`src/rtl/game_status_bar_if.sv`:
```
// game_status_bar_if: HUD status-bar control and pixel-stream bundle.
`default_nettype none

interface game_status_bar_if #(
    parameter int VAL_W = 5
);
    logic             enable;
    logic             frame_tick;
    logic [VAL_W-1:0] value;
    logic [10:0]      VGA_xpos;
    logic [10:0]      VGA_ypos;
    logic [11:0]      VGA_data;
    logic             anim_busy;

    modport master (
        output enable, frame_tick, value, VGA_xpos, VGA_ypos,
        input  VGA_data, anim_busy
    );

    modport slave (
        input  enable, frame_tick, value, VGA_xpos, VGA_ypos,
        output VGA_data, anim_busy
    );
endinterface

`default_nettype wire

```
`src/rtl/game_status_bar.sv`:
```
// game_status_bar: slewing segmented HUD bar with drain ghost, 2-stage pixel pipeline.
// Optional low-level blink enabled by defining STATUS_BAR_BLINK_EN.
`default_nettype none

module game_status_bar #(
    parameter int          X0           = 320,
    parameter int          Y0           = 52,
    parameter int          SEG_H        = 16,
    parameter int          SEG_W_LOG2   = 4,
    parameter int          SEG_MAX      = 9,
    parameter int          VAL_W        = 5,
    parameter int          LOW_THRESH   = 2,
    parameter int          BLINK_FRAMES = 16,
    parameter logic [11:0] FILL_COLOR   = 12'hF00,
    parameter logic [11:0] BORDER_COLOR = 12'hF00
) (
    input  wire logic         clk,
    input  wire logic         rst,
    game_status_bar_if.slave  bus
);
    localparam logic [10:0] X_LEFT  = 11'(X0);
    localparam logic [10:0] X_RIGHT = 11'(X0 + (SEG_MAX << SEG_W_LOG2));
    localparam logic [10:0] Y_TOP   = 11'(Y0);
    localparam logic [10:0] Y_BOT   = 11'(Y0 + SEG_H);

    typedef enum logic [1:0] {
        IDLE  = 2'd0,
        FILL  = 2'd1,
        DRAIN = 2'd2
    } state_t;

    state_t       state, state_nxt;
    logic [4:0]   tgt_lvl, tgt_nxt;
    logic [4:0]   disp_lvl, disp_nxt;
    logic [4:0]   new_tgt;
    logic         busy;
    logic         blank;
    logic [VAL_W-1:0] val;

    assign val     = bus.value;
    assign new_tgt = (32'(val) > SEG_MAX) ? 5'(SEG_MAX) : 5'(val);

    always_ff @(posedge clk or posedge rst) begin
        if (rst) begin
            state    <= IDLE;
            tgt_lvl  <= 5'd0;
            disp_lvl <= 5'd0;
            busy     <= 1'b0;
        end else begin
            state    <= state_nxt;
            tgt_lvl  <= tgt_nxt;
            disp_lvl <= disp_nxt;
            busy     <= (state != IDLE);
        end
    end

    // Every state steps toward the freshly latched target; the state only records direction.
    always_comb begin
        state_nxt = state;
        tgt_nxt   = tgt_lvl;
        disp_nxt  = disp_lvl;
        if (!bus.enable) begin
            state_nxt = IDLE;
            tgt_nxt   = 5'd0;
            disp_nxt  = 5'd0;
        end else if (bus.frame_tick) begin
            tgt_nxt = new_tgt;
            if (new_tgt > disp_lvl) begin
                disp_nxt  = disp_lvl + 5'd1;
                state_nxt = (disp_lvl + 5'd1 == new_tgt) ? IDLE : FILL;
            end else if (new_tgt < disp_lvl) begin
                disp_nxt  = disp_lvl - 5'd1;
                state_nxt = (disp_lvl - 5'd1 == new_tgt) ? IDLE : DRAIN;
            end else begin
                state_nxt = IDLE;
            end
        end
    end

    assign bus.anim_busy = busy;

`ifdef STATUS_BAR_BLINK_EN
    localparam int BW = (BLINK_FRAMES > 1) ? $clog2(BLINK_FRAMES) : 1;

    logic [BW-1:0] blink_cnt;
    logic          blink_phase;
    logic          low;

    assign low = (disp_nxt != 5'd0) && (32'(disp_nxt) <= LOW_THRESH);

    always_ff @(posedge clk or posedge rst) begin
        if (rst) begin
            blink_cnt   <= '0;
            blink_phase <= 1'b0;
        end else if (!bus.enable) begin
            blink_cnt   <= '0;
            blink_phase <= 1'b0;
        end else if (bus.frame_tick) begin
            if (!low) begin
                blink_cnt   <= '0;
                blink_phase <= 1'b0;
            end else if (blink_cnt == BW'(BLINK_FRAMES - 1)) begin
                blink_cnt   <= '0;
                blink_phase <= ~blink_phase;
            end else begin
                blink_cnt   <= blink_cnt + 1'b1;
            end
        end
    end

    assign blank = blink_phase;
`else
    // Blink parameters only matter in the blink build; this folds to constant 0.
    assign blank = (LOW_THRESH < 0) && (BLINK_FRAMES < 0);
`endif

    // Stage 1: geometry classification of the incoming coordinate.
    logic [10:0] off;
    logic [4:0]  seg;
    logic        in_x, in_y, border_c, sep_c;
    logic        s1_inside, s1_border, s1_sep, s1_en;
    logic [4:0]  s1_seg;

    assign off      = bus.VGA_xpos - X_LEFT;
    assign seg      = 5'(off >> SEG_W_LOG2);
    assign in_x     = (bus.VGA_xpos >= X_LEFT) && (bus.VGA_xpos <= X_RIGHT);
    assign in_y     = (bus.VGA_ypos >= Y_TOP)  && (bus.VGA_ypos <= Y_BOT);
    assign border_c = (in_y && ((bus.VGA_xpos == X_LEFT) || (bus.VGA_xpos == X_RIGHT))) ||
                      (in_x && ((bus.VGA_ypos == Y_TOP)  || (bus.VGA_ypos == Y_BOT)));
    assign sep_c    = (off[SEG_W_LOG2-1:0] == '0) && (off != 11'd0);

    always_ff @(posedge clk or posedge rst) begin
        if (rst) begin
            s1_inside <= 1'b0;
            s1_border <= 1'b0;
            s1_sep    <= 1'b0;
            s1_en     <= 1'b0;
            s1_seg    <= 5'd0;
        end else begin
            s1_inside <= in_x && in_y;
            s1_border <= border_c;
            s1_sep    <= sep_c;
            s1_en     <= bus.enable;
            s1_seg    <= seg;
        end
    end

    // Stage 2: colour selection against the frame-stable levels.
    logic [11:0] pix_c, pix_out;

    always_comb begin
        pix_c = 12'h000;
        if (s1_en && s1_inside) begin
            if (s1_border) begin
                pix_c = BORDER_COLOR;
            end else if (s1_sep) begin
                pix_c = 12'h000;
            end else if ((state == DRAIN) && (s1_seg >= tgt_lvl) && (s1_seg < disp_lvl)) begin
                pix_c = 12'hFFF;
            end else if ((s1_seg < disp_lvl) && !blank) begin
                pix_c = FILL_COLOR;
            end
        end
    end

    always_ff @(posedge clk or posedge rst) begin
        if (rst) begin
            pix_out <= 12'h000;
        end else begin
            pix_out <= pix_c;
        end
    end

    assign bus.VGA_data = pix_out;

endmodule

`default_nettype wire

```
`src/flat_wrapper.sv`:
```
// flat-port wrapper written by rule: the top's interface ports become plain ports
module game_status_bar_flat 
#(
    parameter int          X0           = 320,
    parameter int          Y0           = 52,
    parameter int          SEG_H        = 16,
    parameter int          SEG_W_LOG2   = 4,
    parameter int          SEG_MAX      = 9,
    parameter int          VAL_W        = 5,
    parameter int          LOW_THRESH   = 2,
    parameter int          BLINK_FRAMES = 16,
    parameter logic [11:0] FILL_COLOR   = 12'hF00,
    parameter logic [11:0] BORDER_COLOR = 12'hF00
)
  (clk, rst, bus_enable, bus_frame_tick, bus_value, bus_VGA_xpos, bus_VGA_ypos, bus_VGA_data, bus_anim_busy);
  game_status_bar_if #(.VAL_W(VAL_W)) bus_i ();
  input  wire logic clk;
  input  wire logic rst;
  input wire logic [$bits(bus_i.enable)-1:0] bus_enable;
  input wire logic [$bits(bus_i.frame_tick)-1:0] bus_frame_tick;
  input wire logic [$bits(bus_i.value)-1:0] bus_value;
  input wire logic [$bits(bus_i.VGA_xpos)-1:0] bus_VGA_xpos;
  input wire logic [$bits(bus_i.VGA_ypos)-1:0] bus_VGA_ypos;
  output wire logic [$bits(bus_i.VGA_data)-1:0] bus_VGA_data;
  output wire logic [$bits(bus_i.anim_busy)-1:0] bus_anim_busy;
  assign bus_i.enable = bus_enable;
  assign bus_i.frame_tick = bus_frame_tick;
  assign bus_i.value = bus_value;
  assign bus_i.VGA_xpos = bus_VGA_xpos;
  assign bus_i.VGA_ypos = bus_VGA_ypos;
  assign bus_VGA_data = bus_i.VGA_data;
  assign bus_anim_busy = bus_i.anim_busy;
  game_status_bar #(.X0(X0), .Y0(Y0), .SEG_H(SEG_H), .SEG_W_LOG2(SEG_W_LOG2), .SEG_MAX(SEG_MAX), .VAL_W(VAL_W), .LOW_THRESH(LOW_THRESH), .BLINK_FRAMES(BLINK_FRAMES), .FILL_COLOR(FILL_COLOR), .BORDER_COLOR(BORDER_COLOR)) u_core (.clk(clk), .rst(rst), .bus(bus_i));
endmodule
```
`config.mk`:
```
export PLATFORM = asap7
export DESIGN_NAME = game_status_bar_flat
export DESIGN_NICKNAME = d
export VERILOG_FILES = /design/src/rtl/game_status_bar_if.sv /design/src/rtl/game_status_bar.sv /design/src/flat_wrapper.sv
export SDC_FILE = /design/constraint.sdc
export NUM_CORES = 1
export LEC_CHECK = 0
export ABC_CLOCK_PERIOD_IN_PS = 420
export BUFFER_PORTS_ARGS = -buffer_cell BUFx4_ASAP7_75t_R
export CAP_MARGIN = 0
export CORE_MARGIN = 2.5
export CORE_UTILIZATION = 35
export CORNER = TC
export CTS_CLUSTER_DIAMETER = 5
export DETAILED_ROUTE_END_ITERATION = 6
export PLACE_DENSITY = 0.65
export SLEW_MARGIN = 20
export SYNTH_ARGS = -nofsm -noshare
export SYNTH_HDL_FRONTEND = slang
export SYNTH_SLANG_ARGS = --single-unit
```
`constraint.sdc`:
```
# times in ps, capacitances in fF
create_clock -name clk -period 420 [get_ports clk]
set_clock_uncertainty 20 [all_clocks]
set_input_delay 126 -clock clk [delete_from_list [all_inputs] [get_ports clk]]
set_output_delay 126 -clock clk [all_outputs]
set_load 2 [all_outputs]
```
### After elaboration in Yosys (flattened, before gate mapping)

Index checks and enable logic that the tools add are counted.

| operators by class | value |
|---|---|
| $add $sub $neg | 3 |
| $lt $le $gt $ge | 9 |
| eq/ne operators | 9 |
| multiplexer cells | 18 |
| reduce and logical (&&, ||, !) cells | 16 |

Operators by type and width:

| cell | count |
|---|---|
| $mux 12 | 5 |
| $mux 5 | 7 |
| $eq 11x9->1 const B | 2 |
| $eq 11x6->1 const B | 1 |
| $eq 11x7->1 const B | 1 |
| $ge 11x6->1 const B | 1 |
| $ge 11x9->1 const B | 1 |
| $le 11x7->1 const B | 1 |
| $le 11x9->1 const B | 1 |
| $reduce_bool 11->1 | 1 |
| $sub 11x9->11 const B | 1 |
| $eq 5x5->1 | 2 |
| $lt 5x5->1 | 2 |
| $mux 2 | 5 |
| $logic_and 1x1->1 | 9 |
| $add 5x1->5 const B | 1 |
| $ge 5x5->1 | 1 |
| $gt 5x4->1 const B | 1 |
| $gt 5x5->1 | 1 |
| $sub 5x1->5 const B | 1 |
| $logic_not 4->1 | 1 |
| $logic_or 1x1->1 | 3 |
| $ne 3x1->1 const B | 1 |
| $eq 2x2->1 const B | 1 |
| 4 further kinds | 4 |

| word-level totals | value |
|---|---|
| register bits after elaboration | 34 |
| bits of input ports | 31 |
| output and inout bits | 13 |
| word-level logic and storage cells | 65 |

### Longest topological paths before layout

Gate-level depths: netlist of the first run.

| depth | value |
|---|---|
| depth after elaboration | 8 |
| depth in mapped cells | 7 |
| depth with buffers taken out | 6 |

### Worst setup path before layout of the first run

OpenSTA, ideal clock, no wires.

| timing | value |
|---|---|
| path type | input-to-reg |
| start | input bus_value[3] |
| end | register u_core.disp_lvl[1] |
| arrival time | 323.3 ps |
| path slack | 57.9 ps |
| stages | 7 |
| path through | OA211x2 > AO32x1 > BUFx6f > OA211x2 > OR5x1 > AOI21x1 > OA21x2 |

| on the way | value |
|---|---|
| longest elaborated chain between the ends | 6 |
| elaborated cells on any way between the ends | 9 |
| those cells by class | order compare: 3; eq/ne: 1; mux: 4; reduce/logical: 1 |

Ends and longest elaborated chain:

| element | line | source |
|---|---|---|
| from (decl) | flat_wrapper.sv:21 | `input wire logic [$bits(bus_i.value)-1:0] bus_value;` |
| $gt 5x4->1 | game_status_bar.sv:41 | `assign new_tgt = (32'(val) > SEG_MAX) ? 5'(SEG_MAX) : 5'(val);` |
| $mux 5 * | game_status_bar.sv:41 |  |
| $gt 5x5->1 | game_status_bar.sv:68 | `if (new_tgt > disp_lvl) begin` |
| $mux 5 | game_status_bar.sv:68 |  |
| $mux 5 | game_status_bar.sv:66 | `end else if (bus.frame_tick) begin` |
| $mux 5 | game_status_bar.sv:62 | `if (!bus.enable) begin` |
| to (signal assigned) | game_status_bar.sv:52 | `disp_lvl <= disp_nxt;` |
| to (decl) | game_status_bar.sv:34 | `logic [4:0] disp_lvl, disp_nxt;` |

Mark *: on every way between the ends. The rest lies on a longest branch, timed or not. The select of a mux whose other input is x is not followed.
A chain may end at the register's enable or synchronous reset.

### Final worst setup path of the first run

| timing | value |
|---|---|
| start | register u_core.disp_lvl[3] |
| end | register u_core.disp_lvl[1] |

| on the way | value |
|---|---|
| longest elaborated chain between the ends | 4 |
| elaborated cells on any way between the ends | 7 |
| those cells by class | order compare: 2; eq/ne: 1; mux: 3; reduce/logical: 1 |

Ends and longest elaborated chain:

| element | line |
|---|---|
| $gt 5x5->1 | game_status_bar.sv:68 |
| $mux 5 | game_status_bar.sv:68 |
| $mux 5 | game_status_bar.sv:66 |
| $mux 5 | game_status_bar.sv:62 |

Several ways; a longest one is shown, not always the timed one. The select of a mux whose other input is x is not followed.

==> results of run 1 <==
==> cells in the mapped netlist <==
master       number  area, sq um
AND2x2           14         1.22
AND3x1           11        0.962
AND3x2            1        0.102
AND4x1            2        0.204
AND5x1            1        0.117
AO21x1           12         1.05
AO221x1           2        0.292
AO221x2           1        0.160
AO22x1            5        0.656
AO32x1            7        0.816
AOI21x1           6        0.700
AOI22x1           1        0.146
BUFx2            11        0.802
BUFx3             1       0.0875
BUFx4f            2        0.233
BUFx6f            3        0.437
DFFASRHQNx1      23         8.72
INVx1            26         1.14
NAND2x1          16         1.40
NAND3x1           1        0.160
NOR2x1            7        0.612
NOR3x1            3        0.481
OA211x2           5        0.583
OA21x2           10         1.02
OA222x2           1        0.175
OA22x2            1        0.146
OAI21x1           4        0.467
OAI22x1           2        0.292
OR2x2             6        0.525
OR3x1             9        0.787
OR4x1             7        0.714
OR5x1             2        0.233
TIEHIx1           1       0.0437
XNOR2x2           9         1.44
XOR2x2            2        0.321
==> cell families (layout without fill, tap and decap cells) <==
group	after synthesis	after routing	synth area share (%)
flip-flops	23	23	32.0
XOR/XNOR	11	11	6.47
other	1	23	0.161
AND/OR/NAND/NOR	80	80	27.6
buffers and inverters	43	77	9.90
AO/OA/AOI/OAI	57	57	23.9
==> metal layers <==
layer / vias up / share of wire [%] / global-route usage, %
M7: - / 0 / 0
M6: 0 / 0 / 0
M5: 0 / 8.2 / 1.96
M4: 34 / 8.2 / 1.31
M3: 113 / 47 / 7.54
M2: 1150 / 36 / 7.73
M1: 835 / - / -
==> power groups by stage <==
stage          clock network, uW  registers (uW)  logic, uW
5_1_grt                     39.7            56.6       91.2
6_report                    36.6            56.1       86.7
2_1_floorplan                  0            55.5       72.9
3_5_place_dp                   0            57.8       86.4
4_1_cts                     37.8            56.1       86.6
3_3_place_gp                   0            57.6       86.0
==> stage by stage <==
stage	setup WS (ps)	utilization, %	cells
after floorplan	57.9	-	237
after global placement	28.8	45.3	329
after detailed placement	26.0	45.3	329
after CTS	72.9	45.9	333
after global routing	63.3	45.9	333
final	73.0	45.9	333
==> area by class of cell <==
cell class                 count  area, sq um  area share [%]
tap                           62         1.81            5.38
tie                           23         1.01            2.99
timing repair buffer          47         4.74            14.1
sequential                    23         8.72            25.9
multi-input combinational    148         15.8            47.0
clock buffer                   4        0.423            1.26
inverter                      26         1.14            3.38
==> cell usage in the layout (no fill, tap or decap) <==
cell type,n
NAND2x1,16
AND3x2,1
AND3x1,11
AO221x1,2
DFFASRHQNx1,23
BUFx10,1
OA222x2,1
OR4x1,7
BUFx4,43
AO221x2,1
OAI22x1,2
INVx1,26
OA211x2,5
AND5x1,1
OA22x2,1
XOR2x2,2
BUFx2,3
XNOR2x2,9
AND4x1,2
OAI21x1,4
OR2x2,6
NAND3x1,1
AOI22x1,1
TIEHIx1,23
AND2x2,14
NOR3x1,3
BUFx3,4
AOI21x1,6
AO22x1,5
OA21x2,10
AO21x1,12
NOR2x1,7
AO32x1,7
OR5x1,2
OR3x1,9
==> worst paths after layout <==
| kind | from | endpoint | slack (ps) | cells past startpoint |
|---|---|---|---|---|
| worst max register to register | u_core.disp_lvl[3] | u_core.disp_lvl[1] | 73 | 6 |
| min in group asynchronous | rst | u_core.disp_lvl[4] | 104 | 2 |
| worst min register to register | u_core.state[1] | u_core.bus.anim_busy | 39 | 1 |
| worst max-delay path | u_core.disp_lvl[3] | u_core.disp_lvl[1] | 73 | 6 |
| max in group asynchronous | rst | u_core.tgt_lvl[1] | 241 | 2 |
| worst min-delay path | u_core.state[1] | u_core.bus.anim_busy | 39 | 1 |
==> worst register-to-register path, stage delays in order, from the launching register on <==
cell and delay (ps):
DFFASRHQNx1 84, INVx1 40, AO32x1 56, OA211x2 45
OR5x1 44, AOI21x1 14, OA21x2 27
==> registers in the layout, summed over array words and instances (netlist names) <==
signal	count
u_core.state	2
u_core.s1_sep	1
u_core.tgt_lvl	4
u_core.s1_border	1
u_core.bus.VGA_data	2
u_core.s1_seg	5
u_core.bus.anim_busy	1
u_core.s1_en	1
u_core.s1_inside	1
u_core.disp_lvl	5
==> results.json, run 1 <==
{
  "ios": 44,
  "htree_levels": 1,
  "die_x_microns": 13.8,
  "rows": 31,
  "clkPwrFrac_pct": 20.4,
  "place.gp.congestion": 0.553,
  "syn_to_final_growth_pct": 23.4,
  "die_area_sq_um": 191,
  "cts_root_buf": "BUFx2",
  "fin_area_sq_um": 33.6,
  "viasPerCell": 6.40,
  "path_max_fanout": 8,
  "tritoncts": "done",
  "total_power_uw": 179,
  "fin_crit_ps": 347,
  "setup_viol": 0,
  "clkLatencyLatePin_ps": 49,
  "grt_pass1_wl_microns": 972,
  "drv_cap": 0,
  "holdWs_ps": 38.8,
  "numCtsBuffers": 3,
  "coreArea_sq_um": 73.2,
  "slew_viol_final": 0,
  "p_seq_share_pct": 31.3,
  "fp.dieH_microns": 13.8,
  "ir_worst_vdd_mv": 1.52,
  "yosysUniqueCellTypes": 35,
  "clock.fmax_mhz": 2880,
  "synthCells": 215,
  "power.switching_uw": 67.6,
  "power_frac_comb_pct": 48.3,
  "relSlewSlack_pct": 42.1,
  "drt_iter0_markers": 59,
  "hold_class": "reg -> reg",
  "ys_warn_count": 1,
  "worst-endpoint-arrival_ps": 360,
  "start_kind": "flip-flop",
  "cts_setup_buffers": 0,
  "run_status": "completed",
  "intPower_uw": 112,
  "grt_overflow_total": 0,
  "endpoint_kind": "flip-flop",
  "place_area_sq_um": 33.2,
  "setup_tns_ps": 0,
  "port_buffers": 43,
  "avgRoutedWirePerCell_microns": 1.83,
  "period_share_pct": 82.6,
  "wl_m3_microns": 287,
  "initial_core_util_pct": 37.2,
  "insertedDiodeCount": 0,
  "wl_m4_microns": 50,
  "route.antenna.remaining_nets": 0,
  "drive_gt1_share_pct": 37.3,
  "critPathKind": "reg -> reg",
  "path_clk_slew_ps": 40,
  "cts_hold_buf": 0,
  "clkSinkCount": 23,
  "power.leakage_uw": 0.0253,
  "worstMarginPinSlew_ps": 185,
  "fill_cells": 410,
  "avgSynthCellArea_sq_um": 0.127,
  "wl_microns": 608,
  "cts_resized": 0,
  "grt_pass1_vias": 1976,
  "p_per_area_mw_per_mm2": 5340,
  "cts_max_path_buffers": 2,
  "dr.pass1.iters": 3,
  "cp_num_buf_inv": 1,
  "grt_start_max_net_pins": 24,
  "synth-seq-cells": 23,
  "hold_viol": 0,
  "drt-m2-wl_microns": 219,
  "seq_area_frac_synth_pct": 32.0,
  "vias": 2132,
  "drc": 0,
  "dp_hpwl_microns": 519,
  "critical-path-top-delay-family": "compound AO/OA/AOI/OAI gates",
  "worstPathCellList": "INVx1 > AO32x1 > OA211x2 > OR5x1 > AOI21x1 > OA21x2",
  "cp_slowest_stage_delay_ps": 84,
  "layout.nets": 303,
  "rsz0062_at_grt": "false",
  "critPathSlowestCell": "DFFASRHQNx1",
  "required_ps": 433,
  "switching_share_pct": 37.7,
  "syn_area_sq_um": 27.3,
  "track_usage_pct": 3.81
}
No activity file was read; power rests on OpenSTA's default activity.
==> run 2: changes to the inputs <==
--- a/config.mk
+++ b/config.mk
@@ -5,7 +5,7 @@
 export SDC_FILE = /design/constraint.sdc
 export NUM_CORES = 1
 export LEC_CHECK = 0
-export ABC_CLOCK_PERIOD_IN_PS = 420
+export ABC_CLOCK_PERIOD_IN_PS = 300
 export BUFFER_PORTS_ARGS = -buffer_cell BUFx4_ASAP7_75t_R
 export CAP_MARGIN = 0
 export CORE_MARGIN = 2.5
@@ -13,7 +13,7 @@
 export CORNER = TC
 export CTS_CLUSTER_DIAMETER = 5
 export DETAILED_ROUTE_END_ITERATION = 6
-export PLACE_DENSITY = 0.65
+export PLACE_DENSITY = 0.67
 export SLEW_MARGIN = 20
 export SYNTH_ARGS = -nofsm -noshare
 export SYNTH_HDL_FRONTEND = slang
==> constraint.sdc (replaced) <==
# times in ps, capacitances in fF
create_clock -name clk -period 300 [get_ports clk]
set_clock_uncertainty 20 [all_clocks]
set_input_delay 90 -clock clk [delete_from_list [all_inputs] [get_ports clk]]
set_output_delay 90 -clock clk [all_outputs]
set_load 2 [all_outputs]
==> run 2 against run 1 <==
The flow now finishes with violations (negative setup slack). Critical path type unchanged. Total power rose by 51%. Highest routed layer unchanged. Global-route usage barely moved. Sequential cell count did not move. Hold slack got worse by 15 ps. Register-to-register slack got worse by 83 ps. Critical path depth did not move. Maximum frequency rose by 12%. Sequential share of layout area fell by 1.9 points. Wire length rose by 2.5%. Utilization rose by 3.7 points. Cell count rose by 7.8%.
==> results.json, run 2 (same netlist as run 1, synthesis figures left out) <==
{
  "power.leakage_uw": 0.0300,
  "drive_gt1_share_pct": 43.8,
  "path_max_fanout": 4,
  "fin_ws_ps": -10.3,
  "final_cell_mix": "43 x BUFx4, 25 x BUFx3, 24 x INVx1",
  "hold_viol": 0,
  "cts_root_buf": "BUFx2",
  "cts_max_path_buffers": 2,
  "endpoint_kind": "flip-flop",
  "m2_usage_pct": 7.93,
  "slew_viol_final": 0,
  "layout.nets": 329,
  "initial_core_util_pct": 37.2,
  "drt_iter0_markers": 38,
  "final_cells": 359,
  "grt_pass1_wl_microns": 979,
  "drt-m2-wl_microns": 226,
  "wl_microns": 623,
  "numCtsBuffers": 3,
  "avgRoutedWirePerCell_microns": 1.74,
  "period_share_pct": 103,
  "coreArea_sq_um": 73.2,
  "final_common_cell": "BUFx4",
  "drv_cap": 0,
  "grt_start_max_net_pins": 24,
  "worstMarginPinSlew_ps": 67.3,
  "relSlewSlack_pct": 79.0,
  "dp_hpwl_microns": 531,
  "required_ps": 318,
  "route.antenna.remaining_nets": 0,
  "track_usage_pct": 3.83,
  "clkSinkCount": 23,
  "rsz0062_at_grt": "true",
  "grt_pass1_vias": 2055,
  "worst-endpoint-arrival_ps": 328,
  "htree_levels": 1,
  "critPathKind": "reg -> reg",
  "holdWs_ps": 24.1,
  "die_x_microns": 13.8,
  "ir_worst_vdd_mv": 2.48,
  "place_area_sq_um": 35.4,
  "fp.dieH_microns": 13.8,
  "violations": "negative setup slack",
  "port_buffers": 43,
  "place.gp.congestion": 0.556,
  "setup_viol": 4,
  "clkLatencyLatePin_ps": 49,
  "path_clk_slew_ps": 39,
  "fin_crit_ps": 310,
  "wl_m3_microns": 292,
  "grt_overflow_total": 0,
  "reg2reg_slack_ps": -10,
  "viasPerCell": 6.11,
  "grtUsagem3_pct": 7.37,
  "hold_class": "in -> reg",
  "grt_busiest_layer": "M2",
  "clock.fmax_mhz": 3220,
  "top_regs": "u_core.disp_lvl: 5 flops, u_core.s1_seg: 5 flops, u_core.tgt_lvl: 4 flops",
  "fill_cells": 420,
  "rows": 31,
  "grtUsagem4_pct": 1.51,
  "run_status": "finished, violations left",
  "vias": 2192,
  "place_inst": 353,
  "drc": 0,
  "insertedDiodeCount": 0,
  "wl_m4_microns": 53,
  "syn_to_final_growth_pct": 33.3,
  "tritoncts": "done",
  "die_area_sq_um": 191,
  "dr.pass1.iters": 3,
  "p_per_area_mw_per_mm2": 7440,
  "fin_area_sq_um": 36.3,
  "ios": 44,
  "start_kind": "flip-flop"
}
==> run 2: critical path, cell delays in order (launching register included) <==
cell         delay [ps]
DFFASRHQNx1          75
OA211x2              44
AO32x1               38
OA211x2              41
OR5x1                44
AOI21x1              14
OA21x2               22
==> run 2: power breakdown <==
group / internal, uW / switching [uW]
combinational: 76.6 / 66.8
clock: 24.3 / 27.2
sequential: 69.6 / 5.66
total: 171 / 99.6
==> run 2: final timing paths <==
check,startpoint,cells after the start,to
hold / removal,bus_VGA_xpos[5],1,u_core.s1_seg[1]
min in group asynchronous,rst,3,u_core.bus.anim_busy
max in group asynchronous,rst,3,u_core.tgt_lvl[0]
setup reg to reg,u_core.disp_lvl[2],6,u_core.disp_lvl[1]
setup / recovery,u_core.disp_lvl[2],6,u_core.disp_lvl[1]
hold reg to reg,u_core.state[0],1,u_core.bus.anim_busy
==> run 2: what timing repair did <==
item,CTS,global route
hold buffers,0,0
gates resized for setup,2,3
endpoints found under the setup margin,5,5
pin swaps,5,4
hold endpoints to repair,0,0
setup buffers,2,0
==> run 2: area by class of cell <==
| cell class | instances | area (sq um) | share of cell area (%) |
|---|---|---|---|
| Multi-Input combinational cell | 148 | 15.9 | 43.8 |
| Tie cell | 23 | 1.01 | 2.77 |
| Inverter | 26 | 1.17 | 3.21 |
| Timing Repair Buffer | 73 | 7.28 | 20.0 |
| Tap cell | 62 | 1.81 | 4.98 |
| Clock buffer | 4 | 0.423 | 1.16 |
| Sequential cell | 23 | 8.72 | 24.0 |
==> run 2: metrics by stage <==
stage	utilization (%)	power (uW)	setup slack (ps)	setup TNS [ps]
floorplan	-	180	-26.0	-66.5
CTS	49.4	269	-11.5	-28.2
global placement	48.4	216	-43.5	-281
global route	49.6	280	-17.8	-58.4
detailed placement	48.4	217	-46.3	-294
finish	49.6	270	-10.3	-26.2
==> run 2: metal layers <==
| layer | share of wire [%] | vias up |
|---|---|---|
| M1 | - | 886 |
| M3 | 47 | 112 |
| M7 | 0 | - |
| M4 | 8.5 | 33 |
| M2 | 36 | 1161 |
| M5 | 8.2 | 0 |
| M6 | 0 | 0 |
==> run 3: changes to the inputs <==
--- a/config.mk
+++ b/config.mk
@@ -13,7 +13,9 @@
 export CORNER = TC
 export CTS_CLUSTER_DIAMETER = 5
 export DETAILED_ROUTE_END_ITERATION = 6
+export GPL_TIMING_DRIVEN = 0
 export PLACE_DENSITY = 0.67
+export SETUP_SLACK_MARGIN = 20.0
 export SLEW_MARGIN = 20
 export SYNTH_ARGS = -nofsm -noshare
 export SYNTH_HDL_FRONTEND = slang
==> run 3 against run 2 <==
The run still ends with negative setup slack unresolved. Cell count decreased by 1.1%. Register-to-register slack got worse by 23 ps. Final area decreased by 0.20%. Die area unchanged. Critical path depth increased by 1. Global-route usage increased by 0.13 points. Worst setup slack got worse by 23 ps. Hold slack got worse by 2.5 ps. Sequential power increased by 0.9%. Wire length increased by 3.2%. Critical endpoint unchanged.
==> results.json, run 3 (same netlist as run 1, synthesis figures left out) <==
{
  "run_status": "finished, violations left",
  "violations": "negative setup slack",
  "cp_slowest_stage_delay_ps": 78,
  "grt_overflow_total": 0,
  "hold_viol": 0,
  "worstMarginPinSlew_ps": 189,
  "fin_area_sq_um": 36.2,
  "htree_levels": 1,
  "endpoint_kind": "flip-flop",
  "track_usage_pct": 3.96,
  "tritoncts": "done",
  "route.antenna.remaining_nets": 0,
  "avgRoutedWirePerCell_microns": 1.81,
  "power.leakage_uw": 0.0316,
  "rsz0062_at_grt": "true",
  "final_common_cell": "BUFx4",
  "die_x_microns": 13.8,
  "syn_to_final_growth_pct": 33.0,
  "viasPerCell": 6.20,
  "relSlewSlack_pct": 41.1,
  "numCtsBuffers": 3,
  "drive_gt1_share_pct": 43.7,
  "ios": 44,
  "cpMostUsedCell": "OA211x2",
  "p_per_area_mw_per_mm2": 7020,
  "vias": 2201,
  "clkSinkCount": 23,
  "port_buffers": 43,
  "required_ps": 316,
  "critical-path-top-delay-family": "compound AO/OA/AOI/OAI gates",
  "cts_root_buf": "BUFx2",
  "period_share_pct": 111,
  "critPathKind": "reg -> reg",
  "cts_max_path_buffers": 2,
  "setup_viol": 6,
  "clock.fmax_mhz": 3000,
  "die_area_sq_um": 191,
  "dr.pass1.iters": 3,
  "drt_iter0_markers": 36,
  "drv_cap": 0,
  "start_kind": "flip-flop",
  "fp.dieH_microns": 13.8,
  "critPathSlowestCell": "DFFASRHQNx1",
  "path_max_fanout": 5,
  "final_cell_mix": "32 x BUFx4, 23 x DFFASRHQNx1, 23 x TIEHIx1",
  "place.gp.congestion": 0.554,
  "wl_microns": 643,
  "fin_ws_ps": -32.9,
  "place_area_sq_um": 34.5,
  "coreArea_sq_um": 73.2,
  "cp_num_buf_inv": 1,
  "post-route-util_pct": 49.5,
  "cts_hold_buf": 0,
  "clkLatencyLatePin_ps": 50,
  "grt_pass1_vias": 2120,
  "rows": 31,
  "worstPathCellList": "OA211x2 > AO32x1 > BUFx6f > OA211x2 > OR5x1 > AOI21x1 > OA21x2",
  "place_ws_ps": -62.7,
  "worst-endpoint-arrival_ps": 348,
  "fin_crit_ps": 333,
  "top_regs": "u_core.disp_lvl: 5 flops, u_core.s1_seg: 5 flops, u_core.tgt_lvl: 4 flops",
  "grt_pass1_wl_microns": 998,
  "slew_viol_final": 0,
  "path_clk_slew_ps": 42,
  "dp_hpwl_microns": 528,
  "grt_start_max_net_pins": 24,
  "initial_core_util_pct": 37.2,
  "layout.nets": 325,
  "hold_class": "in -> reg",
  "ir_worst_vdd_mv": 1.89,
  "drc": 0,
  "insertedDiodeCount": 0
}
-- run 3: worst paths after layout --
| check | endpoint | from | cells past startpoint | slack (ps) |
|---|---|---|---|---|
| setup / recovery | u_core.disp_lvl[1] | u_core.disp_lvl[4] | 7 | -33 |
| hold / removal | u_core.s1_seg[1] | bus_VGA_xpos[5] | 1 | 22 |
| setup reg to reg | u_core.disp_lvl[1] | u_core.disp_lvl[4] | 7 | -33 |
| hold reg to reg | u_core.bus.anim_busy | u_core.state[0] | 1 | 39 |
| max in group asynchronous | u_core.disp_lvl[1] | rst | 2 | 158 |
| min in group asynchronous | u_core.bus.VGA_data[10] | rst | 2 | 67 |
-- run 3: cell type report --
| class | count | area [sq um] |
|---|---|---|
| plain buffers | 17 | 1.75 |
| clock buffers | 3 | 0.219 |
| clock inverters | 1 | 0.0875 |
| fillers | 408 | 37.0 |
| inverters | 26 | 1.21 |
| multi-input cells | 148 | 15.8 |
| flip-flops and latches | 23 | 8.72 |
| well taps | 62 | 1.81 |
| tie cells | 23 | 1.01 |
| repair buffers | 52 | 5.66 |
-- run 3: per-layer routing --
metal / GRT usage, % / routed length [microns] / vias up
M1: - / - / 879
M2: 7.63 / 229 / 1171
M3: 8.26 / 318 / 112
M4: 0.899 / 42 / 37
M5: 2.41 / 52 / 2
M6: 0 / 0 / 0
M7: 0 / 0 / -
-- run 3: power breakdown --
group	internal, uW	total (uW)	switching [uW]
logic	71.5	137	65.1
clock network	12.1	41.8	29.7
registers	69.6	76.0	6.39
total	153	254	101
-- run 3: per-stage QoR --
step / std cells / total power [uW] / setup TNS [ps] / hold WS, ps
4_1_cts: 355 / 254 / -92.9 / 21.2
2_1_floorplan: 237 / 180 / -66.2 / 36.8
6_report: 355 / 254 / -103 / 21.6
3_5_place_dp: 342 / 207 / -355 / 41.3
5_1_grt: 355 / 263 / -139 / 18.8
3_3_place_gp: 342 / 206 / -355 / 40.5
-- run 3: what timing repair did --
item | CTS | global route
setup buffers | 9 | 0
endpoints found under the setup margin | 20 | 19
pin swaps | 2 | 1
cloned | 0 | 0
gates resized for setup | 33 | 2
